This run uses the IHP SG13G2 PDK with a modified .lib file. The gates' delay, capacitance and power values were changed, so the results differ from those of the original IHP SG13G2. The other PDK files (.lef, .gds, wire RC) are unchanged.

File: src/rtl/metronome_pkg.sv
// metronome_pkg -- shared constants and helpers for the metronome_bar block.
// Holds the default parameter values, the tempo-button delta magnitudes and
// the accumulator width function used to size the beat phase accumulator.
package metronome_pkg;

  // Default parameter values for metronome_bar.
  localparam int DEF_CLK_HZ   = 50_000_000;
  localparam int DEF_BPM_W    = 9;
  localparam int DEF_BPM_MIN  = 30;
  localparam int DEF_BPM_MAX  = 300;
  localparam int DEF_BPM_INIT = 120;
  localparam int DEF_FAST_BPM = 200;
  localparam int DEF_BEATS_W  = 3;

  // Tempo step sizes applied by the +/-1 and +/-5 buttons.
  localparam int DELTA_SMALL = 1;
  localparam int DELTA_LARGE = 5;

  // Accumulator width: it must hold 60*clk_hz (one beat worth of phase, since
  // the tempo is in beats per minute) plus one maximum tempo step. The product
  // overflows 32 bits at realistic clock rates, so work in 64 bits.
  function automatic int acc_width(input longint unsigned clk_hz,
                                   input longint unsigned bpm_max);
    longint unsigned span;
    span = 64'd60 * clk_hz + bpm_max;
    return $clog2(span);
  endfunction

endpackage

File: src/rtl/led_pulse_stretcher.sv
// led_pulse_stretcher -- stretches a one-cycle trigger into a HOLD-cycle LED
// drive. The LED rises in the cycle after i_trig is sampled, stays high for
// HOLD cycles, and a trigger during the hold reloads the full count.
module led_pulse_stretcher
  import metronome_pkg::*;
#(
  parameter int HOLD = 5
) (
  input  logic i_clk,
  input  logic i_reset,
  input  logic i_trig,
  output logic o_led
);

  localparam int CNT_W = (HOLD > 1) ? $clog2(HOLD) : 1;

  logic [CNT_W-1:0] cnt_q;
  logic [CNT_W-1:0] cnt_d;
  logic             led_q;
  logic             led_d;

  // Next-state: reload on trigger, otherwise count the remaining hold down.
  always_comb begin
    cnt_d = cnt_q;
    led_d = led_q;
    if (i_trig) begin
      led_d = 1'b1;
      cnt_d = CNT_W'(HOLD - 1);
    end else if (cnt_q != '0) begin
      led_d = 1'b1;
      cnt_d = cnt_q - CNT_W'(1);
    end else begin
      led_d = 1'b0;
      cnt_d = '0;
    end
  end

  // Hold counter and LED register; reset drops the LED immediately.
  always_ff @(posedge i_clk) begin
    if (i_reset) begin
      cnt_q <= '0;
      led_q <= 1'b0;
    end else begin
      cnt_q <= cnt_d;
      led_q <= led_d;
    end
  end

  assign o_led = led_q;

endmodule

File: src/rtl/metronome_bar.sv
// metronome_bar -- tempo-adjustable metronome with bar/accent tracking.
// Four tempo buttons (edge detected, summed, saturated) set the tempo in BPM.
// A phase accumulator adds the tempo every running cycle and emits a beat
// whenever one minute's worth of cycles (60*CLK_HZ) of phase has built up.
// Optional feature: define METRONOME_OFFBEAT_EN to add o_offbeat, a pulse at
// the half-beat point of each beat period.
module metronome_bar
  import metronome_pkg::*;
#(
  parameter int CLK_HZ   = DEF_CLK_HZ,
  parameter int BPM_W    = DEF_BPM_W,
  parameter int BPM_MIN  = DEF_BPM_MIN,
  parameter int BPM_MAX  = DEF_BPM_MAX,
  parameter int BPM_INIT = DEF_BPM_INIT,
  parameter int FAST_BPM = DEF_FAST_BPM,
  parameter int BEATS_W  = DEF_BEATS_W,
  parameter int LED_HOLD = CLK_HZ / 20
) (
  input  logic               i_clk,
  input  logic               i_reset,
  input  logic               i_btn_plus_1,
  input  logic               i_btn_plus_5,
  input  logic               i_btn_minus_1,
  input  logic               i_btn_minus_5,
  input  logic               i_run,
  input  logic [BEATS_W-1:0] i_beats_per_bar,
  output logic [BPM_W-1:0]   o_bpm,
  output logic               o_beat,
  output logic               o_accent,
  output logic [BEATS_W-1:0] o_beat_idx,
  output logic               o_led_beat,
  output logic               o_led_accent,
  output logic               o_led_fast
`ifdef METRONOME_OFFBEAT_EN
  ,
  output logic               o_offbeat
`endif
);

  localparam int ACC_W = acc_width(longint'(CLK_HZ), longint'(BPM_MAX));
  localparam logic [ACC_W-1:0] PERIOD = ACC_W'(64'd60 * 64'(CLK_HZ));
  localparam logic [ACC_W-1:0] HALF   = ACC_W'(64'd30 * 64'(CLK_HZ));
  // Two guard bits: one for the sign, one for headroom above BPM_MAX.
  localparam int SUM_W = BPM_W + 2;

  // Button bits are packed as {plus_1, plus_5, minus_1, minus_5}.
  logic [3:0]              btn_s;
  logic [3:0]              btn_q;
  logic [3:0]              edge_s;

  logic signed [SUM_W-1:0] delta_s;
  logic signed [SUM_W-1:0] bpm_sum_s;
  logic [BPM_W-1:0]        bpm_q;
  logic [BPM_W-1:0]        bpm_d;

  logic                    run_q;
  logic                    run_start_s;
  logic [ACC_W-1:0]        acc_q;
  logic [ACC_W-1:0]        acc_d;
  logic [ACC_W-1:0]        acc_sum_s;
  logic [BEATS_W-1:0]      idx_q;
  logic [BEATS_W-1:0]      idx_d;
  logic                    beat_q;
  logic                    beat_d;
  logic                    accent_q;
  logic                    accent_d;
  logic                    fast_q;
  logic                    fast_d;
  logic                    led_beat_s;
  logic                    led_accent_s;

  assign btn_s  = {i_btn_plus_1, i_btn_plus_5, i_btn_minus_1, i_btn_minus_5};
  assign edge_s = btn_s & ~btn_q;

  // Tempo update: sum all simultaneous button edges, then saturate.
  always_comb begin
    delta_s = '0;
    if (edge_s[3]) begin
      delta_s = delta_s + $signed(SUM_W'(DELTA_SMALL));
    end else begin
      delta_s = delta_s;
    end
    if (edge_s[2]) begin
      delta_s = delta_s + $signed(SUM_W'(DELTA_LARGE));
    end else begin
      delta_s = delta_s;
    end
    if (edge_s[1]) begin
      delta_s = delta_s - $signed(SUM_W'(DELTA_SMALL));
    end else begin
      delta_s = delta_s;
    end
    if (edge_s[0]) begin
      delta_s = delta_s - $signed(SUM_W'(DELTA_LARGE));
    end else begin
      delta_s = delta_s;
    end

    bpm_sum_s = $signed({2'b00, bpm_q}) + delta_s;
    if (bpm_sum_s < $signed(SUM_W'(BPM_MIN))) begin
      bpm_d = BPM_W'(BPM_MIN);
    end else if (bpm_sum_s > $signed(SUM_W'(BPM_MAX))) begin
      bpm_d = BPM_W'(BPM_MAX);
    end else begin
      bpm_d = bpm_sum_s[BPM_W-1:0];
    end

    fast_d = (bpm_d >= BPM_W'(FAST_BPM));
  end

  // Beat engine: phase accumulation, beat/accent generation, bar position.
  // The accumulation always uses the tempo currently on o_bpm, so a tempo
  // change lands on the following accumulation without clearing the phase.
  always_comb begin
    run_start_s = i_run & ~run_q;
    acc_sum_s   = acc_q + ACC_W'(bpm_q);
    acc_d       = acc_q;
    idx_d       = idx_q;
    beat_d      = 1'b0;
    accent_d    = 1'b0;
    if (!i_run) begin
      acc_d = '0;
      idx_d = '0;
    end else if (run_start_s) begin
      // Starting the metronome plays the downbeat straight away.
      acc_d    = '0;
      idx_d    = '0;
      beat_d   = 1'b1;
      accent_d = 1'b1;
    end else if (acc_sum_s >= PERIOD) begin
      acc_d  = acc_sum_s - PERIOD;
      beat_d = 1'b1;
      // ">=" rather than "==" so a bar shortened mid-way wraps on the next beat.
      if ((i_beats_per_bar <= BEATS_W'(1)) ||
          (idx_q >= i_beats_per_bar - BEATS_W'(1))) begin
        idx_d = '0;
      end else begin
        idx_d = idx_q + BEATS_W'(1);
      end
      accent_d = (idx_d == '0);
    end else begin
      acc_d = acc_sum_s;
    end
  end

  // State registers; reset preloads the button history with the live levels
  // so a button held through reset produces no edge afterwards.
  always_ff @(posedge i_clk) begin
    if (i_reset) begin
      btn_q    <= btn_s;
      bpm_q    <= BPM_W'(BPM_INIT);
      run_q    <= 1'b0;
      acc_q    <= '0;
      idx_q    <= '0;
      beat_q   <= 1'b0;
      accent_q <= 1'b0;
      fast_q   <= 1'b0;
    end else begin
      btn_q    <= btn_s;
      bpm_q    <= bpm_d;
      run_q    <= i_run;
      acc_q    <= acc_d;
      idx_q    <= idx_d;
      beat_q   <= beat_d;
      accent_q <= accent_d;
      fast_q   <= fast_d;
    end
  end

  // The stretchers are fed the next-state pulses so each LED rises in the
  // same cycle as its pulse output; an accent also retriggers the beat LED.
  led_pulse_stretcher #(.HOLD(LED_HOLD)) u_led_beat (
    .i_clk   (i_clk),
    .i_reset (i_reset),
    .i_trig  (beat_d | accent_d),
    .o_led   (led_beat_s)
  );

  led_pulse_stretcher #(.HOLD(LED_HOLD)) u_led_accent (
    .i_clk   (i_clk),
    .i_reset (i_reset),
    .i_trig  (accent_d),
    .o_led   (led_accent_s)
  );

`ifdef METRONOME_OFFBEAT_EN
  logic offbeat_q;
  logic offbeat_d;

  // Off-beat: the accumulation step that carries the phase across the
  // half-period mark without wrapping, while the metronome is already running.
  always_comb begin
    if (i_run && run_q && (acc_sum_s < PERIOD) &&
        (acc_q < HALF) && (acc_sum_s >= HALF)) begin
      offbeat_d = 1'b1;
    end else begin
      offbeat_d = 1'b0;
    end
  end

  // Off-beat pulse register.
  always_ff @(posedge i_clk) begin
    if (i_reset) begin
      offbeat_q <= 1'b0;
    end else begin
      offbeat_q <= offbeat_d;
    end
  end

  assign o_offbeat = offbeat_q;
`endif

  assign o_bpm        = bpm_q;
  assign o_beat       = beat_q;
  assign o_accent     = accent_q;
  assign o_beat_idx   = idx_q;
  assign o_led_beat   = led_beat_s;
  assign o_led_accent = led_accent_s;
  assign o_led_fast   = fast_q;

endmodule
File: config.mk
export PLATFORM = ihp-sg13g2
export DESIGN_NAME = metronome_bar
export DESIGN_NICKNAME = d
export VERILOG_FILES = /design/src/rtl/metronome_pkg.sv /design/src/rtl/led_pulse_stretcher.sv /design/src/rtl/metronome_bar.sv
export SDC_FILE = /design/constraint.sdc
export NUM_CORES = 1
export LEC_CHECK = 0
export ABC_CLOCK_PERIOD_IN_PS = 3520
export BUFFER_PORTS_ARGS = -buffer_cell sg13g2_buf_4
export CORE_ASPECT_RATIO = 0.5
export CORE_UTILIZATION = 35
export CTS_CLUSTER_SIZE = 8
export DETAILED_ROUTE_END_ITERATION = 12
export LIB_FILES = /design/modified/sg13g2_stdcell_typ_1p20V_25C.lib
export PLACE_DENSITY = 0.51
export SETUP_SLACK_MARGIN = 0.1
export SYNTH_ARGS = -nofsm -noshare
export SYNTH_HDL_FRONTEND = slang
export SYNTH_SLANG_ARGS = --single-unit
File: constraint.sdc
create_clock -name i_clk -period 3.52 [get_ports i_clk]
set_clock_uncertainty 0.05 [all_clocks]
set_input_delay 0.704 -clock i_clk [delete_from_list [all_inputs] [get_ports i_clk]]
set_output_delay 0.704 -clock i_clk [all_outputs]
set_load 0.03 [all_outputs]
File: ihp-sg13g2_excerpts/config.mk
# Some lines of ihp-sg13g2/config.mk
# The design's config.mk overrides what is set with ?=.
export DONT_USE_CELLS += \
sg13g2_lgcp_1 \
sg13g2_sighold \
sg13g2_slgcp_1 \
sg13g2_dfrbp_2
export IO_PLACER_V ?= Metal2
export IO_PLACER_H ?= Metal3
export MIN_ROUTING_LAYER    ?= Metal2
export MAX_ROUTING_LAYER    ?= Metal5
File: ihp-sg13g2_excerpts/tech.lef
# Some lines of ihp-sg13g2/lef/sg13g2_tech.lef
LAYER Metal2
  TYPE ROUTING ;
  DIRECTION VERTICAL ;
  PITCH 0.48 ;
  WIDTH 0.20 ;
END Metal2
LAYER Metal3
  TYPE ROUTING ;
  DIRECTION HORIZONTAL ;
  PITCH 0.42 ;
  WIDTH 0.20 ;
END Metal3
LAYER Metal4
  TYPE ROUTING ;
  DIRECTION VERTICAL ;
  PITCH 0.48 ;
  WIDTH 0.20 ;
END Metal4
LAYER Metal5
  TYPE ROUTING ;
  DIRECTION HORIZONTAL ;
  PITCH 0.42 ;
  WIDTH 0.20 ;
END Metal5
# Some lines of ihp-sg13g2/lef/sg13g2_stdcell.lef
SITE CoreSite
  CLASS CORE ;
  SIZE 0.48 BY 3.78 ;
END CoreSite
File: ihp-sg13g2_excerpts/setRC.tcl
# Some lines of ihp-sg13g2/setRC.tcl
# kohm/um and pF/um, for estimates until the routed wires are extracted.
set_layer_rc -layer Metal2 -resistance 2.53519E-03 -capacitance 1.69121E-04
set_layer_rc -layer Metal3 -resistance 1.54329E-03 -capacitance 1.82832E-04
set_layer_rc -layer Metal4 -resistance 6.31424E-04 -capacitance 1.66454E-04
set_layer_rc -layer Metal5 -resistance 6.84051E-04 -capacitance 8.57431E-05
set_wire_rc -signal -resistance 2.07259E-03 -capacitance 1.73072E-04
set_wire_rc -clock -resistance 2.48603E-03 -capacitance 1.44812E-04
File: ihp-sg13g2_excerpts/modified/cells.lib
/* modified .lib: these are not the original PDK's values */
/* An excerpt, not the whole library; the values are the modified ones that the flow read. It holds,
   for a selection of cell families, the type with the most instances after synthesis of run 1. Some
   cells of the worst setup path after layout of run 1 are included. Some of that path's arcs have
   their delay table, with only the index points near the path's slews and loads. Further tables are
   examples, with their first few index points only. Other cells, attributes and tables are omitted.
   */
/* /design/modified/sg13g2_stdcell_typ_1p20V_25C.lib (modified) */
library (sg13g2_stdcell_typ_1p20V_25C) {
  delay_model : table_lookup;
  capacitive_load_unit (1,pf);
  leakage_power_unit : "1pW";
  time_unit : "1ns";
  voltage_unit : "1V";
  nom_voltage : 1.2;
  power_lut_template (POWER_7x7ds1) {
    variable_1 : input_transition_time;
    variable_2 : total_output_net_capacitance;
  }
  lu_table_template (TIMING_DELAY_7x7ds1) {
    variable_1 : input_net_transition;
    variable_2 : total_output_net_capacitance;
  }
  power_lut_template (passive_POWER_7x1ds1) {
    variable_1 : input_transition_time;
  }
  cell (sg13g2_a21oi_1) {
    area : 9.072;
    cell_leakage_power : 45.7908;
    pin (Y) {
      direction : "output";
      function : "!((A1*A2)+B1)";
      max_capacitance : 0.3;
      timing () {
        related_pin : "A2";
        timing_sense : negative_unate;
        timing_type : combinational;
        cell_fall (TIMING_DELAY_7x7ds1) {
          index_1 ("0.174, 0.3294, 0.6408");
          index_2 ("0.001, 0.0234");
          values ( \
            "0.0905413, 0.205844", \
            "0.116608, 0.258644", \
            "0.152056, 0.341375" \
          );
        }
      }
    }
    pin (A1) {
      direction : "input";
      capacitance : 0.00235086;
    }
    pin (A2) {
      direction : "input";
      capacitance : 0.0023786;
    }
    pin (B1) {
      direction : "input";
      capacitance : 0.00224507;
    }
  }
  cell (sg13g2_and2_1) {
    area : 9.072;
    cell_leakage_power : 83.9421;
    pin (X) {
      direction : "output";
      function : "(A*B)";
      max_capacitance : 0.3;
      timing () {
        related_pin : "B";
        timing_sense : positive_unate;
        timing_type : combinational;
        cell_rise (TIMING_DELAY_7x7ds1) {
          index_1 ("0.0966, 0.174, 0.3294");
          index_2 ("0.001, 0.0234, 0.039");
          values ( \
            "0.115014, 0.193698, 0.243018", \
            "0.138832, 0.21887, 0.268254", \
            "0.173188, 0.256078, 0.305375" \
          );
        }
      }
    }
    pin (A) {
      direction : "input";
      capacitance : 0.00236458;
    }
    pin (B) {
      direction : "input";
      capacitance : 0.00235859;
    }
  }
  cell (sg13g2_buf_1) {
    area : 7.2576;
    cell_leakage_power : 54.0553;
    pin (X) {
      direction : "output";
      function : "A";
      max_capacitance : 0.3;
    }
    pin (A) {
      direction : "input";
      capacitance : 0.00192388;
    }
  }
  cell (sg13g2_buf_4) {
    area : 14.5152;
    pin (X) {
      direction : "output";
      function : "A";
      max_capacitance : 1.2;
      timing () {
        related_pin : "A";
        timing_sense : positive_unate;
        timing_type : combinational;
        cell_rise (TIMING_DELAY_7x7ds1) {
          index_1 ("0.0186, 0.0966, 0.174");
          index_2 ("0.001, 0.0936");
          values ( \
            "0.0680282, 0.140613", \
            "0.10806, 0.18178", \
            "0.136386, 0.212481" \
          );
        }
      }
    }
    pin (A) {
      direction : "input";
      capacitance : 0.00314683;
    }
  }
  cell (sg13g2_dfrbpq_1) {
    area : 48.9888;
    cell_leakage_power : 245.048;
    pin (Q) {
      direction : "output";
      function : "IQ";
      max_capacitance : 0.3;
      timing () {
        related_pin : "CLK";
        timing_sense : non_unate;
        timing_type : rising_edge;
        cell_rise (TIMING_DELAY_7x7ds1) {
          index_1 ("0.0186, 0.0966");
          index_2 ("0.001, 0.0234, 0.039");
          values ( \
            "0.129739, 0.183891, 0.219844", \
            "0.160923, 0.215553, 0.251601" \
          );
        }
      }
    }
    pin (CLK) {
      direction : "input";
      capacitance : 0.00213265;
      internal_power () {
        rise_power (passive_POWER_7x1ds1) {
          index_1 ("0.0186, 0.0966");
          values ( \
            "0.0118201, 0.0114067" \
          );
        }
      }
    }
    pin (D) {
      direction : "input";
      capacitance : 0.00109311;
    }
    pin (RESET_B) {
      direction : "input";
      capacitance : 0.00391673;
    }
    ff (IQ,IQN) {
      clear : "RESET_B'";
      clocked_on : "CLK";
      next_state : "D";
    }
  }
  cell (sg13g2_inv_1) {
    area : 5.4432;
    cell_leakage_power : 46.6224;
    pin (Y) {
      direction : "output";
      function : "!(A)";
      max_capacitance : 0.3;
      timing () {
        related_pin : "A";
        timing_sense : negative_unate;
        timing_type : combinational;
        cell_rise (TIMING_DELAY_7x7ds1) {
          index_1 ("0.0186, 0.0966");
          index_2 ("0.001, 0.0234, 0.039");
          values ( \
            "0.0201534, 0.083199, 0.125574", \
            "0.0390367, 0.124831, 0.168895" \
          );
        }
      }
    }
    pin (A) {
      direction : "input";
      capacitance : 0.00283878;
    }
  }
  cell (sg13g2_mux2_1) {
    area : 18.144;
    cell_leakage_power : 93.6088;
    pin (X) {
      direction : "output";
      function : "(!S*A0)+(S*A1)";
      max_capacitance : 0.3;
      timing () {
        related_pin : "A0";
        timing_sense : positive_unate;
        timing_type : combinational;
        cell_rise (TIMING_DELAY_7x7ds1) {
          index_1 ("0.0186, 0.0966");
          index_2 ("0.001, 0.0234, 0.039");
          values ( \
            "0.0552114, 0.104564, 0.135585", \
            "0.0800298, 0.129615, 0.160704" \
          );
        }
      }
    }
    pin (A0) {
      direction : "input";
      capacitance : 0.00236347;
    }
    pin (A1) {
      direction : "input";
      capacitance : 0.00245192;
    }
    pin (S) {
      direction : "input";
      capacitance : 0.00429276;
    }
  }
  cell (sg13g2_nand2_1) {
    area : 7.2576;
    cell_leakage_power : 29.2484;
    pin (Y) {
      direction : "output";
      function : "!(A*B)";
      max_capacitance : 0.3;
    }
    pin (A) {
      direction : "input";
      capacitance : 0.00317452;
    }
    pin (B) {
      direction : "input";
      capacitance : 0.00327593;
    }
  }
  cell (sg13g2_nand3b_1) {
    area : 12.7008;
    pin (Y) {
      direction : "output";
      function : "!(!A_N*B*C)";
      max_capacitance : 0.3;
      timing () {
        related_pin : "B";
        timing_sense : negative_unate;
        timing_type : combinational;
        cell_fall (TIMING_DELAY_7x7ds1) {
          index_1 ("0.0966, 0.174");
          index_2 ("0.001, 0.0234");
          values ( \
            "0.0834587, 0.232717", \
            "0.100956, 0.264751" \
          );
        }
      }
    }
    pin (A_N) {
      direction : "input";
      capacitance : 0.00244482;
    }
    pin (B) {
      direction : "input";
      capacitance : 0.0032704;
    }
    pin (C) {
      direction : "input";
      capacitance : 0.00328882;
    }
  }
  cell (sg13g2_nor2_1) {
    area : 7.2576;
    cell_leakage_power : 29.8525;
    pin (Y) {
      direction : "output";
      function : "!(A+B)";
      max_capacitance : 0.3;
    }
    pin (A) {
      direction : "input";
      capacitance : 0.00243254;
    }
    pin (B) {
      direction : "input";
      capacitance : 0.00233525;
    }
  }
  cell (sg13g2_nor2b_1) {
    area : 9.072;
    pin (Y) {
      direction : "output";
      function : "!(A+!B_N)";
      max_capacitance : 0.3;
      timing () {
        related_pin : "B_N";
        timing_sense : positive_unate;
        timing_type : combinational;
        cell_rise (TIMING_DELAY_7x7ds1) {
          index_1 ("0.0186, 0.0966");
          index_2 ("0.001, 0.0234, 0.039");
          values ( \
            "0.0524801, 0.148335, 0.213886", \
            "0.0769632, 0.172999, 0.238751" \
          );
        }
      }
    }
    pin (A) {
      direction : "input";
      capacitance : 0.00233878;
    }
    pin (B_N) {
      direction : "input";
      capacitance : 0.00181274;
    }
  }
  cell (sg13g2_o21ai_1) {
    area : 9.072;
    cell_leakage_power : 55.7216;
    pin (Y) {
      direction : "output";
      function : "!((A1+A2)*B1)";
      max_capacitance : 0.3;
      timing () {
        related_pin : "A2";
        timing_sense : negative_unate;
        timing_type : combinational;
        cell_rise (TIMING_DELAY_7x7ds1) {
          index_1 ("0.0186, 0.0966, 0.174, 0.3294");
          index_2 ("0.0234, 0.039");
          values ( \
            "0.250982, 0.375534", \
            "0.292311, 0.417271", \
            "0.332682, 0.45815", \
            "0.407731, 0.540592" \
          );
        }
      }
      internal_power () {
        related_pin : "B1";
        rise_power (POWER_7x7ds1) {
          index_1 ("0.0186, 0.0966");
          index_2 ("0.001, 0.0234");
          values ( \
            "0.00158805, 0.00206962", \
            "0.00144423, 0.0018483" \
          );
        }
      }
    }
    pin (A1) {
      direction : "input";
      capacitance : 0.00289953;
    }
    pin (A2) {
      direction : "input";
      capacitance : 0.00287292;
    }
    pin (B1) {
      direction : "input";
      capacitance : 0.00276028;
    }
  }
  cell (sg13g2_or3_1) {
    area : 12.7008;
    cell_leakage_power : 65.8384;
    pin (X) {
      direction : "output";
      function : "(A+B+C)";
      max_capacitance : 0.3;
      timing () {
        related_pin : "A";
        timing_sense : positive_unate;
        timing_type : combinational;
        cell_rise (TIMING_DELAY_7x7ds1) {
          index_1 ("0.0186, 0.0966, 0.174");
          index_2 ("0.001, 0.0234");
          values ( \
            "0.0451895, 0.0925379", \
            "0.0738094, 0.121434", \
            "0.0932673, 0.141656" \
          );
        }
      }
    }
    pin (A) {
      direction : "input";
      capacitance : 0.00236075;
    }
    pin (B) {
      direction : "input";
      capacitance : 0.00230014;
    }
    pin (C) {
      direction : "input";
      capacitance : 0.0021868;
    }
  }
  cell (sg13g2_tiehi) {
    area : 7.2576;
    cell_leakage_power : 26.7104;
    pin (L_HI) {
      direction : "output";
      function : "1";
    }
  }
  cell (sg13g2_xnor2_1) {
    area : 14.5152;
    cell_leakage_power : 91.5405;
    pin (Y) {
      direction : "output";
      function : "!(A^B)";
      max_capacitance : 0.3;
      timing () {
        related_pin : "A";
        timing_sense : non_unate;
        timing_type : combinational;
        cell_rise (TIMING_DELAY_7x7ds1) {
          index_1 ("0.0186, 0.0966");
          index_2 ("0.001, 0.0234");
          values ( \
            "0.0391652, 0.134219", \
            "0.0589952, 0.15738" \
          );
        }
      }
      internal_power () {
        related_pin : "B";
        rise_power (POWER_7x7ds1) {
          index_1 ("0.0186, 0.0966");
          index_2 ("0.001, 0.0234, 0.039");
          values ( \
            "0.00723874, 0.00720866, 0.00704443", \
            "0.0069319, 0.00707536, 0.0070405" \
          );
        }
      }
    }
    pin (A) {
      direction : "input";
      capacitance : 0.0047223;
    }
    pin (B) {
      direction : "input";
      capacitance : 0.00427418;
    }
  }
}
The following results are with the modified .lib, not the original.
After elaboration in Yosys (flattened, before gate mapping)
Index checks and enable logic that the tools add are counted.
- add/sub/neg operators: 10
- divide/modulo/power cells: 0
- reductions and logical operators: 7
- shift-type cells: 0
- eq/ne operators: 0
- magnitude comparators: 6
- bitwise logic cells: 8
- $mul: 0
- muxes and demuxes: 25
- operators by type and width (operator ; number):
    22-bit 2-to-1 mux ; 4
    22-bit nonzero test ; 2
    22-bit by 1-bit subtractor with 22-bit output (second input constant) ; 2
    11-bit 2-to-1 mux ; 3
    32-bit by 9-bit adder with 32-bit output ; 1
    32-bit >= comparator (second input constant) ; 1
    32-bit 2-to-1 mux ; 1
    32-bit subtractor (second input constant) ; 1
    9-bit 2-to-1 mux ; 2
    3-bit 2-to-1 mux ; 4
    10-bit by 11-bit adder with 11-bit output ; 1
    11-bit by 4-bit adder with 11-bit output (second input constant) ; 1
    11-bit by 10-bit > comparator with 1-bit output (second input constant) ; 1
    11-bit by 6-bit < comparator with 1-bit output (second input constant) ; 1
    1-bit 2-to-1 mux ; 11
    11-bit by 2-bit subtractor with 11-bit output (second input constant) ; 1
    11-bit by 4-bit subtractor with 11-bit output (second input constant) ; 1
    9-bit by 8-bit >= comparator with 1-bit output (second input constant) ; 1
    3-bit OR reduction ; 3
    4-bit bitwise AND ; 1
    1-bit NOT ; 4
    4-bit NOT ; 1
    3-bit by 1-bit adder with 3-bit output (second input constant) ; 1
    3-bit >= comparator ; 1
    6 further kinds ; 6
- ROM bits: 0
- memory bits (writable): 0
- output and inout bits: 17
- bits of input ports: 10
- register bits after elaboration: 98
- memories kept: 0
- word-level logic and storage cells: 70
- bits in latches: 0

Logic depth before layout (Yosys ltp)
Gate-level depths: netlist of run 1.
- depth after elaboration: 14
- mapped depth: 17
- gate-level depth less buffers: 11

Modules after synthesis
A second synthesis of run 1 with hierarchy kept.
- cells, all modules: 832
- area total of the unflattened synthesis: 12121.5 um^2
- modules (own cells, without submodules) (module ; sequential area each (um^2) ; cells each ; instances ; area each (um^2)):
    metronome_bar ; 2547.4 ; 598 ; 1 ; 7988.3
    led_pulse_stretcher ; 1126.7 ; 117 ; 2 ; 2066.6

Worst setup path before layout of run 1
OpenSTA, ideal clock, no wires.
- path kind: input port to flip-flop
- start point: in i_btn_plus_5
- end point: reg bpm_q[0] (netlist: o_bpm[0])
- library setup time: 100 ps
- buffers on the path: 6
- path slack: 1144 ps
- cell stages on the path: 17
- required time: 3370 ps
- arrival time: 2226 ps
- cell sequence: nor2b_1 buf_1 and2_1 buf_2 nand3b_1 nand3_1 a22oi_1 buf_1 o21ai_1 buf_2 and2_1 buf_1 a221oi_1 a21o_1 nand4_1 buf_1 and4_1
- longest elaborated chain between the ends: 10
- elaborated cells on any way between the ends: 11
- classes of those cells: 3 x add/sub; 2 x order compare; 5 x mux; 1 x bitwise
- ends and longest elaborated chain (item ; RTL line ; RTL):
    start: declaration ; metronome_bar.sv:22 ; input logic i_btn_plus_5,
    4-bit bitwise AND * ; metronome_bar.sv:73 ; assign edge_s = btn_s & ~btn_q;
    11-bit 2-to-1 mux * ; metronome_bar.sv:83 ; if (edge_s[2]) begin
    11-bit by 2-bit subtractor with 11-bit output ; metronome_bar.sv:89 ; delta_s = delta_s - $signed(SUM_W'(DELTA_SMALL));
    11-bit 2-to-1 mux * ; metronome_bar.sv:88 ; if (edge_s[1]) begin
    11-bit by 4-bit subtractor with 11-bit output ; metronome_bar.sv:94 ; delta_s = delta_s - $signed(SUM_W'(DELTA_LARGE));
    11-bit 2-to-1 mux * ; metronome_bar.sv:93 ; if (edge_s[0]) begin
    10-bit by 11-bit adder with 11-bit output * ; metronome_bar.sv:99 ; bpm_sum_s = $signed({2'b00, bpm_q}) + delta_s;
    11-bit by 10-bit > comparator with 1-bit output ; metronome_bar.sv:102 ; end else if (bpm_sum_s > $signed(SUM_W'(BPM_MAX))) begin
    9-bit 2-to-1 mux ; metronome_bar.sv:102 ;
    9-bit 2-to-1 mux * ; metronome_bar.sv:100 ; if (bpm_sum_s < $signed(SUM_W'(BPM_MIN))) begin
    end signal: assignment ; metronome_bar.sv:151 ; bpm_q <= BPM_W'(BPM_INIT);
    end signal: assignment ; metronome_bar.sv:160 ; bpm_q <= bpm_d;
    end: declaration ; metronome_bar.sv:53 ; logic [BPM_W-1:0] bpm_q;
Mark *: on every way between the ends. The rest lies on a longest branch, timed or not.
A chain may end at the register's enable or synchronous reset.

Worst setup path in the final report of run 1
- start point: in i_btn_plus_5
- end point: reg bpm_q[5] (netlist: o_bpm[5])
The elaborated chain is that of the path after synthesis.

The excerpt's cells in the synthesized netlist of run 1
- cells by type (cell ; number ; area of all instances (um^2)):
    dfrbpq_1 ; 98 ; 4800.9
    nor2_1 ; 77 ; 558.8
    o21ai_1 ; 64 ; 580.6
    xnor2_1 ; 44 ; 638.7
    nand2_1 ; 41 ; 297.6
    a21oi_1 ; 37 ; 335.7
    inv_1 ; 31 ; 168.7
    buf_1 ; 30 ; 217.7
    and2_1 ; 25 ; 226.8
    mux2_1 ; 17 ; 308.4
    nor2b_1 ; 11 ; 99.8
    or3_1 ; 8 ; 101.6
    nand3b_1 ; 5 ; 63.5
    buf_4 ; 2 ; 29.0
    tiehi ; 1 ; 7.3
    types not in the excerpt (24) ; 208 ; 2510.8
    total ; 699 ; 10945.9

Worst setup path after layout of run 1, arc by arc
With extracted wires. A load is pins plus wire; the timer also models wire resistance, so a delay can differ from the table's value at that load.
- path kind: input port to flip-flop
- input arrival: 0.7040 ns
- arc by arc (cell ; timing arc ; edge in and out ; input wire delay (ns) ; input slew (ns) ; fanout ; load capacitance (pF) ; arc delay (ns) ; output arrival (ns)):
    buf_4 ; A -> X ; rise -> rise ; 0.0001 ; 0.0001 ; 2 ; 0.0049 ; 0.0616 ; 0.7657
    nor2b_1 ; B_N -> Y ; rise -> rise ; 0.0000 ; 0.0211 ; 6 ; 0.0240 ; 0.1517 ; 0.9174
    and2_1 ; B -> X ; rise -> rise ; 0.0001 ; 0.1529 ; 6 ; 0.0235 ; 0.2121 ; 1.1297
    nand3b_1 ; B -> Y ; rise -> fall ; 0.0004 ; 0.1176 ; 2 ; 0.0082 ; 0.1371 ; 1.2671
    nand3_1 ; B -> Y ; fall -> rise ; 0.0001 ; 0.1016 ; 1 ; 0.0030 ; 0.0673 ; 1.3345
    a22oi_1 ; B1 -> Y ; rise -> fall ; 0.0000 ; 0.0489 ; 5 ; 0.0240 ; 0.1475 ; 1.4821
    o21ai_1 ; A2 -> Y ; fall -> rise ; 0.0005 ; 0.1672 ; 6 ; 0.0236 ; 0.3304 ; 1.8129
    a21oi_1 ; A2 -> Y ; rise -> fall ; 0.0003 ; 0.3062 ; 5 ; 0.0204 ; 0.2318 ; 2.0451
    a221oi_1 ; A2 -> Y ; fall -> rise ; 0.0002 ; 0.1689 ; 1 ; 0.0031 ; 0.1850 ; 2.2303
    a21o_1 ; B1 -> X ; rise -> rise ; 0.0000 ; 0.1118 ; 1 ; 0.0047 ; 0.1013 ; 2.3317
    nand4_1 ; C -> Y ; rise -> fall ; 0.0000 ; 0.0352 ; 6 ; 0.0228 ; 0.2661 ; 2.5978
    a21o_1 ; A1 -> X ; fall -> fall ; 0.0002 ; 0.2829 ; 1 ; 0.0032 ; 0.1675 ; 2.7656
- arrival time: 2.7656 ns
- required time: 3.6297 ns
- path slack: 0.8642 ns

The following results are with the modified .lib, not the original.
==> results of run 1 <==
==> stage by stage <==
step           hold slack [ns]  instances  cell area, um2  setup WS [ns]
2_1_floorplan            0.174        796           11700           1.14
3_3_place_gp             0.184        800           11700          0.621
3_5_place_dp             0.190        800           11700          0.637
4_1_cts                  0.198        831           12600          0.912
5_1_grt                  0.210        831           12600          0.604
6_report                 0.195        831           12600          0.864
==> report_power, final <==
part | internal (mW) | total [mW] | switching (mW)
Combinational | 0.172 | 0.380 | 0.208
Clock | 0.865 | 1.17 | 0.306
Sequential | 1.71 | 1.75 | 0.0385
Total | 2.75 | 3.30 | 0.552
==> final cells by class <==
cell class | instances | area, um2 | area share
multi-input cells | 516 | 5400 | 0.430
tie cells | 98 | 711 | 0.0566
flip-flops and latches | 98 | 4800 | 0.382
repair buffers | 56 | 595 | 0.0474
clock buffers | 31 | 876 | 0.0698
inverters | 32 | 176 | 0.0140
==> routing by layer <==
| layer | GRT usage | vias up |
|---|---|---|
| Metal5 | 0 | - |
| Metal4 | 0 | 5 |
| Metal3 | 0.0933 | 48 |
| Metal2 | 0.120 | 2042 |
| Metal1 | - | 2601 |
==> worst min path at each step <==
stage / startpoint / endpoint / depth (start not counted)
floorplan: u_led_beat.cnt_q[19] / u_led_beat.cnt_q[19] / 2
global placement: u_led_beat.cnt_q[19] / u_led_beat.cnt_q[19] / 2
detailed placement: acc_q[0] / acc_q[0] / 2
CTS: acc_q[0] / acc_q[0] / 2
global route: u_led_beat.cnt_q[19] / u_led_beat.cnt_q[19] / 2
finish: acc_q[0] / acc_q[0] / 2
==> worst max-delay path, stage by stage <==
cell and delay [ns]:
buf_4 0.06, nor2b_1 0.15, and2_1 0.21, nand3b_1 0.14, nand3_1 0.07, a22oi_1 0.15
o21ai_1 0.33, a21oi_1 0.23, a221oi_1 0.18, a21o_1 0.10, nand4_1 0.27, a21o_1 0.17
==> sequential cells by signal, indices dropped and copies added, names as in the netlist <==
name / count
u_led_beat.cnt_q: 22
btn_q: 4
u_led_accent.cnt_q: 22
o_bpm: 9
run_q: 1
u_led_beat.o_led: 1
o_accent: 1
acc_q: 32
u_led_accent.o_led: 1
o_beat: 1
o_led_fast: 1
o_beat_idx: 3
==> cells in the mapped netlist (2+ instances only) <==
library cell,number
o21ai_1,64
buf_4,2
xor2_1,26
nand3_1,24
nor3_2,2
nor4_2,5
a21oi_1,37
a21o_1,22
dfrbpq_1,98
nor3_1,19
or2_1,8
buf_8,9
a21oi_2,4
or4_1,3
a22oi_1,10
nor2b_1,11
and4_1,3
nand4_1,14
and2_1,25
or3_2,2
nand2_1,41
a221oi_1,7
nand3b_1,5
nor4_1,10
nor2_1,77
xnor2_1,44
nand2b_1,19
or3_1,8
buf_1,30
mux2_1,17
inv_1,31
buf_2,11
and3_1,5
==> cell families (layout without fill, tap and decap cells) <==
group                     count (synthesis)  after routing
xor gates and xnor gates                 70             70
other                                     1             98
buffers and inverters                    84            119
muxes                                    17             17
DFF                                      98             98
and+or+nand+nor                         285            285
AOI/OAI and AO/OA                       144            144
==> impl_metrics.ini, run 1 <==
[setup_path]
regToRegSetupSlack_ns = 1.00
worstPathMaxFanout = 6
rr_worst_depth = 12
worstSetupStartpointType = input port
rr_endpoint = u_led_accent.cnt_q[12]
critPathRequiredTime_ns = 3.63
timing.rr.start = acc_q[2]
critical_path_class = in2reg
crit_path_start = i_btn_plus_5
worst_ep_arrival_time_ns = 2.77
endpoint = o_bpm[5]
end_kind = flip-flop

[yosys]
synth_comb_area_leader = simple AND/OR/NAND/NOR gates
yosys_warnings = 1
synth_ff_type = dfrbpq_1
synth_cell_types = 39
ys_seq_area_frac = 0.439
synthSimpleGateAreaFrac = 0.239
synth.area.mux_share = 0.0282
synth_compound_area_frac = 0.134
synth.area.top_cells = dfrbpq_1 44%, xnor2_1 5.8%, o21ai_1 5.3%
yosysTopAreaCellShare = 0.439
synth_area_um2 = 10900
synthXorXnorAreaFrac = 0.0928
synth.avg_cell_area_um2 = 15.7
yosys_register_bits = 98
synth_top_area_cell = dfrbpq_1
netlist_instances = 699

[cts]
htreeDepth = 4
cts_buffers = 17
postCtsSetupRepairBufs = 0
cts-root-buf = buf_8
clock_path_buffers = 2
cts_tree = done
clock_latency_ns = 0.26
clock-sinks = 98
cts_resized = 0
clk_pin_slew_worst_paths_ns = 0.03
cts_hold_buf = 0

[floorplan]
start_util = 0.363
core_um2 = 30200
dieArea_um2 = 45600
die_x_um = 285
die_y_um = 160
io_pins = 27
tap-cell-count = 0
num_rows = 32

[drt]
antenna_left = 0
wl_metal2_mm = 8.98
viasPerCell = 5.65
wire_per_inst_um = 20.9
drc_errors = 0
highest_layer = Metal5
wl_metal3_mm = 8.22
drt_iter0_drc = 221
num_vias = 4696
totalWireLength_mm = 17.4
dr.pass1.iters = 5
wl_metal4_um = 174

[layout]
drive_gt1_frac = 0.0903
nets = 829
finalCoreUtilization = 0.416
layout_common_cells = 98 x dfrbpq_1, 98 x tiehi, 77 x nor2_1, 64 x o21ai_1, 44 x xnor2_1
num_antenna_cells = 0
syn_to_final_growth_pct = 14.8
fillers = 1879

[timing]
tns_ns = 0
hold_viol = 0
drv_slew = 0
drv_fanout = 1
rsz0062_at_grt = false
period_needed_ns = 2.66
fmax_mhz = 377
relSlewSlack = 0.792
tightest_slew_ns = 0.523
setup_viol = 0
post-route-period-util = 0.755

[power_and_ir_drop]
irDropWorstVdd_uv = 2500
p_total_mw = 3.30
powerDensity_nw_per_um2 = 263
power_leakage_nw = 534

[placement]
io_buffers = 26
hpwl_mm = 13.2
gp_congestion = 0.436

[global_routing]
grt_start_max_net_pins = 17
grt_pass1_wl_mm = 29.3
antenna_found_initial = 0
grt_pass1_vias = 4969
track_usage = 0.0527
gr-total-overflow = 0

[hold_path]
hp-class = reg2reg

[run]
drv_cap = 0

[run_status]
violations = max-fanout violations
outcome = finished with violations
Power figures use the tool's default switching activity.
==> inputs of run 2 (changes only) <==
--- a/config.mk
+++ b/config.mk
@@ -5,14 +5,14 @@
 export SDC_FILE = /design/constraint.sdc
 export NUM_CORES = 1
 export LEC_CHECK = 0
-export ABC_CLOCK_PERIOD_IN_PS = 3520
+export ABC_CLOCK_PERIOD_IN_PS = 2300
 export BUFFER_PORTS_ARGS = -buffer_cell sg13g2_buf_4
 export CORE_ASPECT_RATIO = 0.5
 export CORE_UTILIZATION = 35
 export CTS_CLUSTER_SIZE = 8
 export DETAILED_ROUTE_END_ITERATION = 12
 export LIB_FILES = /design/modified/sg13g2_stdcell_typ_1p20V_25C.lib
-export PLACE_DENSITY = 0.51
+export PLACE_DENSITY = 0.53
 export SETUP_SLACK_MARGIN = 0.1
 export SYNTH_ARGS = -nofsm -noshare
 export SYNTH_HDL_FRONTEND = slang
==> constraint.sdc (replaced) <==
create_clock -name i_clk -period 2.3 [get_ports i_clk]
set_clock_uncertainty 0.05 [all_clocks]
set_input_delay 0.46 -clock i_clk [delete_from_list [all_inputs] [get_ports i_clk]]
set_output_delay 0.46 -clock i_clk [all_outputs]
set_load 0.03 [all_outputs]
The following results are with the modified .lib, not the original.
==> run 2 against run 1 <==
Against the previous run:
- the flow still finishes with violations (max-fanout violations)
- register-to-register slack lost 0.80 ns
- sequential power is 54% higher
- combinational power rose by 56%
- via count is 4.3% higher
- critical path depth grew 2
- final cell count up 5.2%
- count of clock-buffer cells in the layout stayed put
- critical path type is now reg2reg
- highest routed layer unchanged
==> impl_metrics.ini, run 2 (same netlist as run 1, synthesis figures left out) <==
[setup_path]
worstSetupStartpointType = flip-flop
end_kind = flip-flop
critPathRequiredTime_ns = 2.41
critical_path_class = reg2reg
worstPathMaxFanout = 6
worst_ep_arrival_time_ns = 2.21

[global_routing]
track_usage = 0.0528
grt_pass1_wl_mm = 29.2
grt_start_max_net_pins = 17
gr-total-overflow = 0
grt_pass1_vias = 4976
antenna_found_initial = 0

[power_and_ir_drop]
power_leakage_nw = 528
p_total_mw = 5.08
powerDensity_nw_per_um2 = 393
irDropWorstVdd_uv = 7340

[layout]
largest_reg_flops = 32
final_common_cell = tiehi
drive_gt1_frac = 0.111
seqCellArea_um2 = 4800
fillers = 1845
reg_top3 = acc_q: 32 flops, u_led_accent.cnt_q: 22 flops, u_led_beat.cnt_q: 22 flops
multiInputGateArea_um2 = 5440
num_antenna_cells = 0
layout_common_cells = 98 x tiehi, 96 x dfrbpq_1, 76 x nor2_1, 64 x o21ai_1, 60 x buf_1
final_area_um2 = 12900
finalNonFillerCells = 874
regMostFlops = acc_q
syn_to_final_growth_pct = 18.2
nets = 872

[timing]
setup_viol = 0
rsz0062_at_grt = false
tightest_slew_ns = 0.230
drv_slew = 0
relSlewSlack = 0.908
hold_viol = 0
hold_ws_ns = 0.193
fmax_mhz = 477
post-route-period-util = 0.912
fin_ws_ns = 0.203
period_needed_ns = 2.10
drv_fanout = 1

[placement]
place_area_um2 = 11900
io_buffers = 26
gp_congestion = 0.436
hpwl_mm = 13.1
pre_cts_ws_ns = -0.0354
placed_cells_incl_taps = 829

[cts]
htreeDepth = 4
cts-root-buf = buf_8
cts_buffers = 17
cts_tree = done
clock_latency_ns = 0.26
clock_path_buffers = 2
clk_pin_slew_worst_paths_ns = 0.03
clock-sinks = 98

[floorplan]
tap-cell-count = 0
die_x_um = 285
die_y_um = 160
core_um2 = 30200
start_util = 0.363
io_pins = 27
dieArea_um2 = 45600
num_rows = 32

[hold_path]
hp-class = reg2reg

[run_status]
outcome = finished with violations
violations = max-fanout violations

[drt]
wl_metal2_mm = 9.02
drt_iter0_drc = 278
dr.pass1.iters = 4
antenna_left = 0
wire_per_inst_um = 20.1
wl_metal4_um = 217
wl_metal3_mm = 8.32
viasPerCell = 5.60
totalWireLength_mm = 17.6
num_vias = 4896
drc_errors = 0

[run]
drv_cap = 0
[run 2: layer usage]
metal   GRT usage  part of all wire
Metal2      0.118              0.51
Metal3     0.0951              0.47
Metal4          0             0.012
Metal5          0           0.00085
[run 2: where the power goes]
part	total (mW)	switching, mW	internal, mW
clock network	1.80	0.472	1.32
registers	2.69	0.0639	2.63
logic	0.594	0.317	0.277
[run 2: metrics by stage]
step | util | setup TNS [ns]
floorplan | - | 0
global route | 0.428 | 0
global placement | 0.394 | 0
detailed placement | 0.394 | -0.0962
finish | 0.428 | 0
CTS | 0.423 | 0
[run 2: path summary, 6_finish.rpt]
check,from,to,slack [ns],cells past startpoint
worst max-delay path,acc_q[16],acc_q[10],0.20,14
worst min-delay path,acc_q[13],acc_q[13],0.19,2
worst max register to register,acc_q[16],acc_q[10],0.20,14
worst min register to register,acc_q[13],acc_q[13],0.19,2
[run 2: cell type report]
| cell class | instances | share of cell area |
|---|---|---|
| multi-input combinational | 516 | 0.420 |
| tie | 98 | 0.0550 |
| sequential | 98 | 0.371 |
| timing repair buffer | 99 | 0.0719 |
| clock buffer | 31 | 0.0677 |
| inverter | 32 | 0.0136 |
[run 2: worst max-delay path, stage by stage (launching register included)]
cell	delay (ns)
dfrbpq_1	0.19
nand4_1	0.16
nor4_2	0.12
buf_2	0.13
nand4_1	0.16
a21oi_2	0.12
buf_1	0.11
nand4_1	0.12
and2_1	0.13
nand3_1	0.04
buf_2	0.09
buf_2	0.11
a21oi_1	0.11
o21ai_1	0.18
and3_1	0.17
[run 2: timing repair]
action,in CTS,in global routing
setup buffers,0,14
resized for setup,0,14
hold buffers,0,0
endpoints found under the setup margin,0,71
==> inputs of run 3 (changes only) <==
--- a/config.mk
+++ b/config.mk
@@ -6,13 +6,14 @@
 export NUM_CORES = 1
 export LEC_CHECK = 0
 export ABC_CLOCK_PERIOD_IN_PS = 2300
-export BUFFER_PORTS_ARGS = -buffer_cell sg13g2_buf_4
 export CORE_ASPECT_RATIO = 0.5
+export CORE_MARGIN = 25
 export CORE_UTILIZATION = 35
 export CTS_CLUSTER_SIZE = 8
 export DETAILED_ROUTE_END_ITERATION = 12
+export DONT_BUFFER_PORTS = 1
 export LIB_FILES = /design/modified/sg13g2_stdcell_typ_1p20V_25C.lib
-export PLACE_DENSITY = 0.53
+export PLACE_DENSITY = 0.52
 export SETUP_SLACK_MARGIN = 0.1
 export SYNTH_ARGS = -nofsm -noshare
 export SYNTH_HDL_FRONTEND = slang
The following results are with the modified .lib, not the original.
==> run 3 against run 2 <==
Against the previous run:
- the flow still finishes with violations (max-fanout violations)
- count of clock-buffer cells in the layout stayed put
- via count is 2.8% lower
- final cell count is 2.9% lower
- first-iteration DRC count shrank 21%
- die area is 15% higher
- register-to-register slack better by 0.03 ns
- maximum frequency increased by 1.7%
- sequential share of layout area rose by 1.0 points
- total power shrank 0.70%
- largest cell class unchanged
==> impl_metrics.ini, run 3 (same netlist as run 1, synthesis figures left out) <==
[floorplan]
dieArea_um2 = 52500
die_x_um = 300
tap-cell-count = 0
die_y_um = 175
io_pins = 27
start_util = 0.363
core_um2 = 30200
num_rows = 32

[drt]
viasPerCell = 5.61
drt_iter0_drc = 219
antenna_left = 0
drc_errors = 0
dr.pass1.iters = 4
wire_per_inst_um = 20.8
totalWireLength_mm = 17.7
num_vias = 4759

[placement]
placed_cells_incl_taps = 795
pre_cts_ws_ns = -0.0184
hpwl_mm = 13.3
gp_congestion = 0.455
io_buffers = 0

[global_routing]
grt_pass1_wl_mm = 28.8
grt_pass1_vias = 4911
track_usage = 0.0454
antenna_found_initial = 0
gr-total-overflow = 0
grt_start_max_net_pins = 17

[layout]
nets = 847
layout_common_cells = 98 x tiehi, 94 x dfrbpq_1, 75 x nor2_1, 64 x o21ai_1, 64 x buf_1
finalNonFillerCells = 849
syn_to_final_growth_pct = 15.2
multiInputGateArea_um2 = 5470
seqCellArea_um2 = 4810
fillers = 1862
num_antenna_cells = 0
reg_top3 = acc_q: 32 flops, u_led_accent.cnt_q: 22 flops, u_led_beat.cnt_q: 22 flops
regMostFlops = acc_q
final_common_cell = tiehi
largest_reg_flops = 32
drive_gt1_frac = 0.0895

[setup_path]
critical_path.top_delay_family = simple AND/OR/NAND/NOR gates
critPathRequiredTime_ns = 2.41
critical_path_class = reg2reg
worstPathMaxFanout = 6
worst_ep_arrival_time_ns = 2.18
end_kind = flip-flop
slowest_stage = dfrbpq_1
cp_cell_sequence = nand4_1 > nor4_2 > buf_2 > nand4_1 > a21oi_2 > a21oi_2 > nor4_1 > o21ai_1 > nand3_1 > buf_2 > buf_2 > a21oi_2 > o21ai_1 > buf_1 > mux2_1
crit_path_start = acc_q[16]
timing.rr.start = acc_q[16]
cpPeakStageDelay_ns = 0.19
path_buf_inv = 4
worstSetupStartpointType = flip-flop

[hold_path]
hp-class = in2reg
hold_start = i_btn_plus_5

[run_status]
outcome = finished with violations
violations = max-fanout violations

[cts]
cts_hold_buf = 0
clk_pin_slew_worst_paths_ns = 0.03
cts_tree = done
cts-root-buf = buf_8
htreeDepth = 4
clock_latency_ns = 0.26
clock-sinks = 98
clock_path_buffers = 2
cts_buffers = 17

[timing]
drv_fanout = 1
hold_ws_ns = 0.170
hold_viol = 0
period_needed_ns = 2.06
relSlewSlack = 0.885
post-route-period-util = 0.897
fin_ws_ns = 0.237
drv_slew = 0
rsz0062_at_grt = false
setup_viol = 0
tightest_slew_ns = 0.288
fmax_mhz = 485

[power_and_ir_drop]
irDropWorstVdd_uv = 7340
p_total_mw = 5.04
powerDensity_nw_per_um2 = 400
power_leakage_nw = 532

[run]
drv_cap = 0
## run 3: changes by cell type in the layout (fill, tap and decap cells not counted), moves of 2 or more
| cell | before | now |
|---|---|---|
| a21oi_1 | 35 | 33 |
| a21oi_2 | 6 | 8 |
| buf_1 | 60 | 64 |
| buf_2 | 27 | 22 |
| buf_4 | 26 | 2 |
| dfrbpq_1 | 96 | 94 |
| dfrbpq_2 | 2 | 4 |
## run 3: per-layer routing
| metal | wire, um | vias up | global-route usage |
|---|---|---|---|
| Metal1 | - | 2641 | - |
| Metal2 | 9460 | 2075 | 0.105 |
| Metal3 | 8030 | 43 | 0.0787 |
| Metal4 | 192 | 0 | 0 |
| Metal5 | 0 | - | 0 |
## run 3: area by class of cell
type,instances,area share
inverter,32,0.0140
sequential,98,0.381
multi-input combinational,516,0.434
clock buffer,31,0.0695
tie,98,0.0564
timing repair buffer,74,0.0449
## run 3: through the flow
step,area [um2],setup TNS [ns],util
finish,12600,0,0.418
global route,12600,0,0.418
CTS,12300,0,0.409
detailed placement,11500,-0.0404,0.380
global placement,11500,0,0.380
floorplan,11700,0,-
## run 3: path summary, 6_finish.rpt
check	cells after the start	slack (ns)	to
worst max-delay path	15	0.24	acc_q[11]
worst min-delay path	0	0.17	btn_q[2]
worst max register to register	15	0.24	acc_q[11]
worst min register to register	2	0.19	u_led_beat.cnt_q[19]
## run 3: report_power, final
group	switching [mW]	total, mW	internal [mW]
Clock	0.480	1.80	1.32
Sequential	0.0642	2.69	2.63
Combinational	0.315	0.549	0.235
Total	0.859	5.04	4.18
## run 3: timing repair
action,CTS,global route
resized for setup,0,23
setup endpoints to repair,0,68
setup buffers,0,23
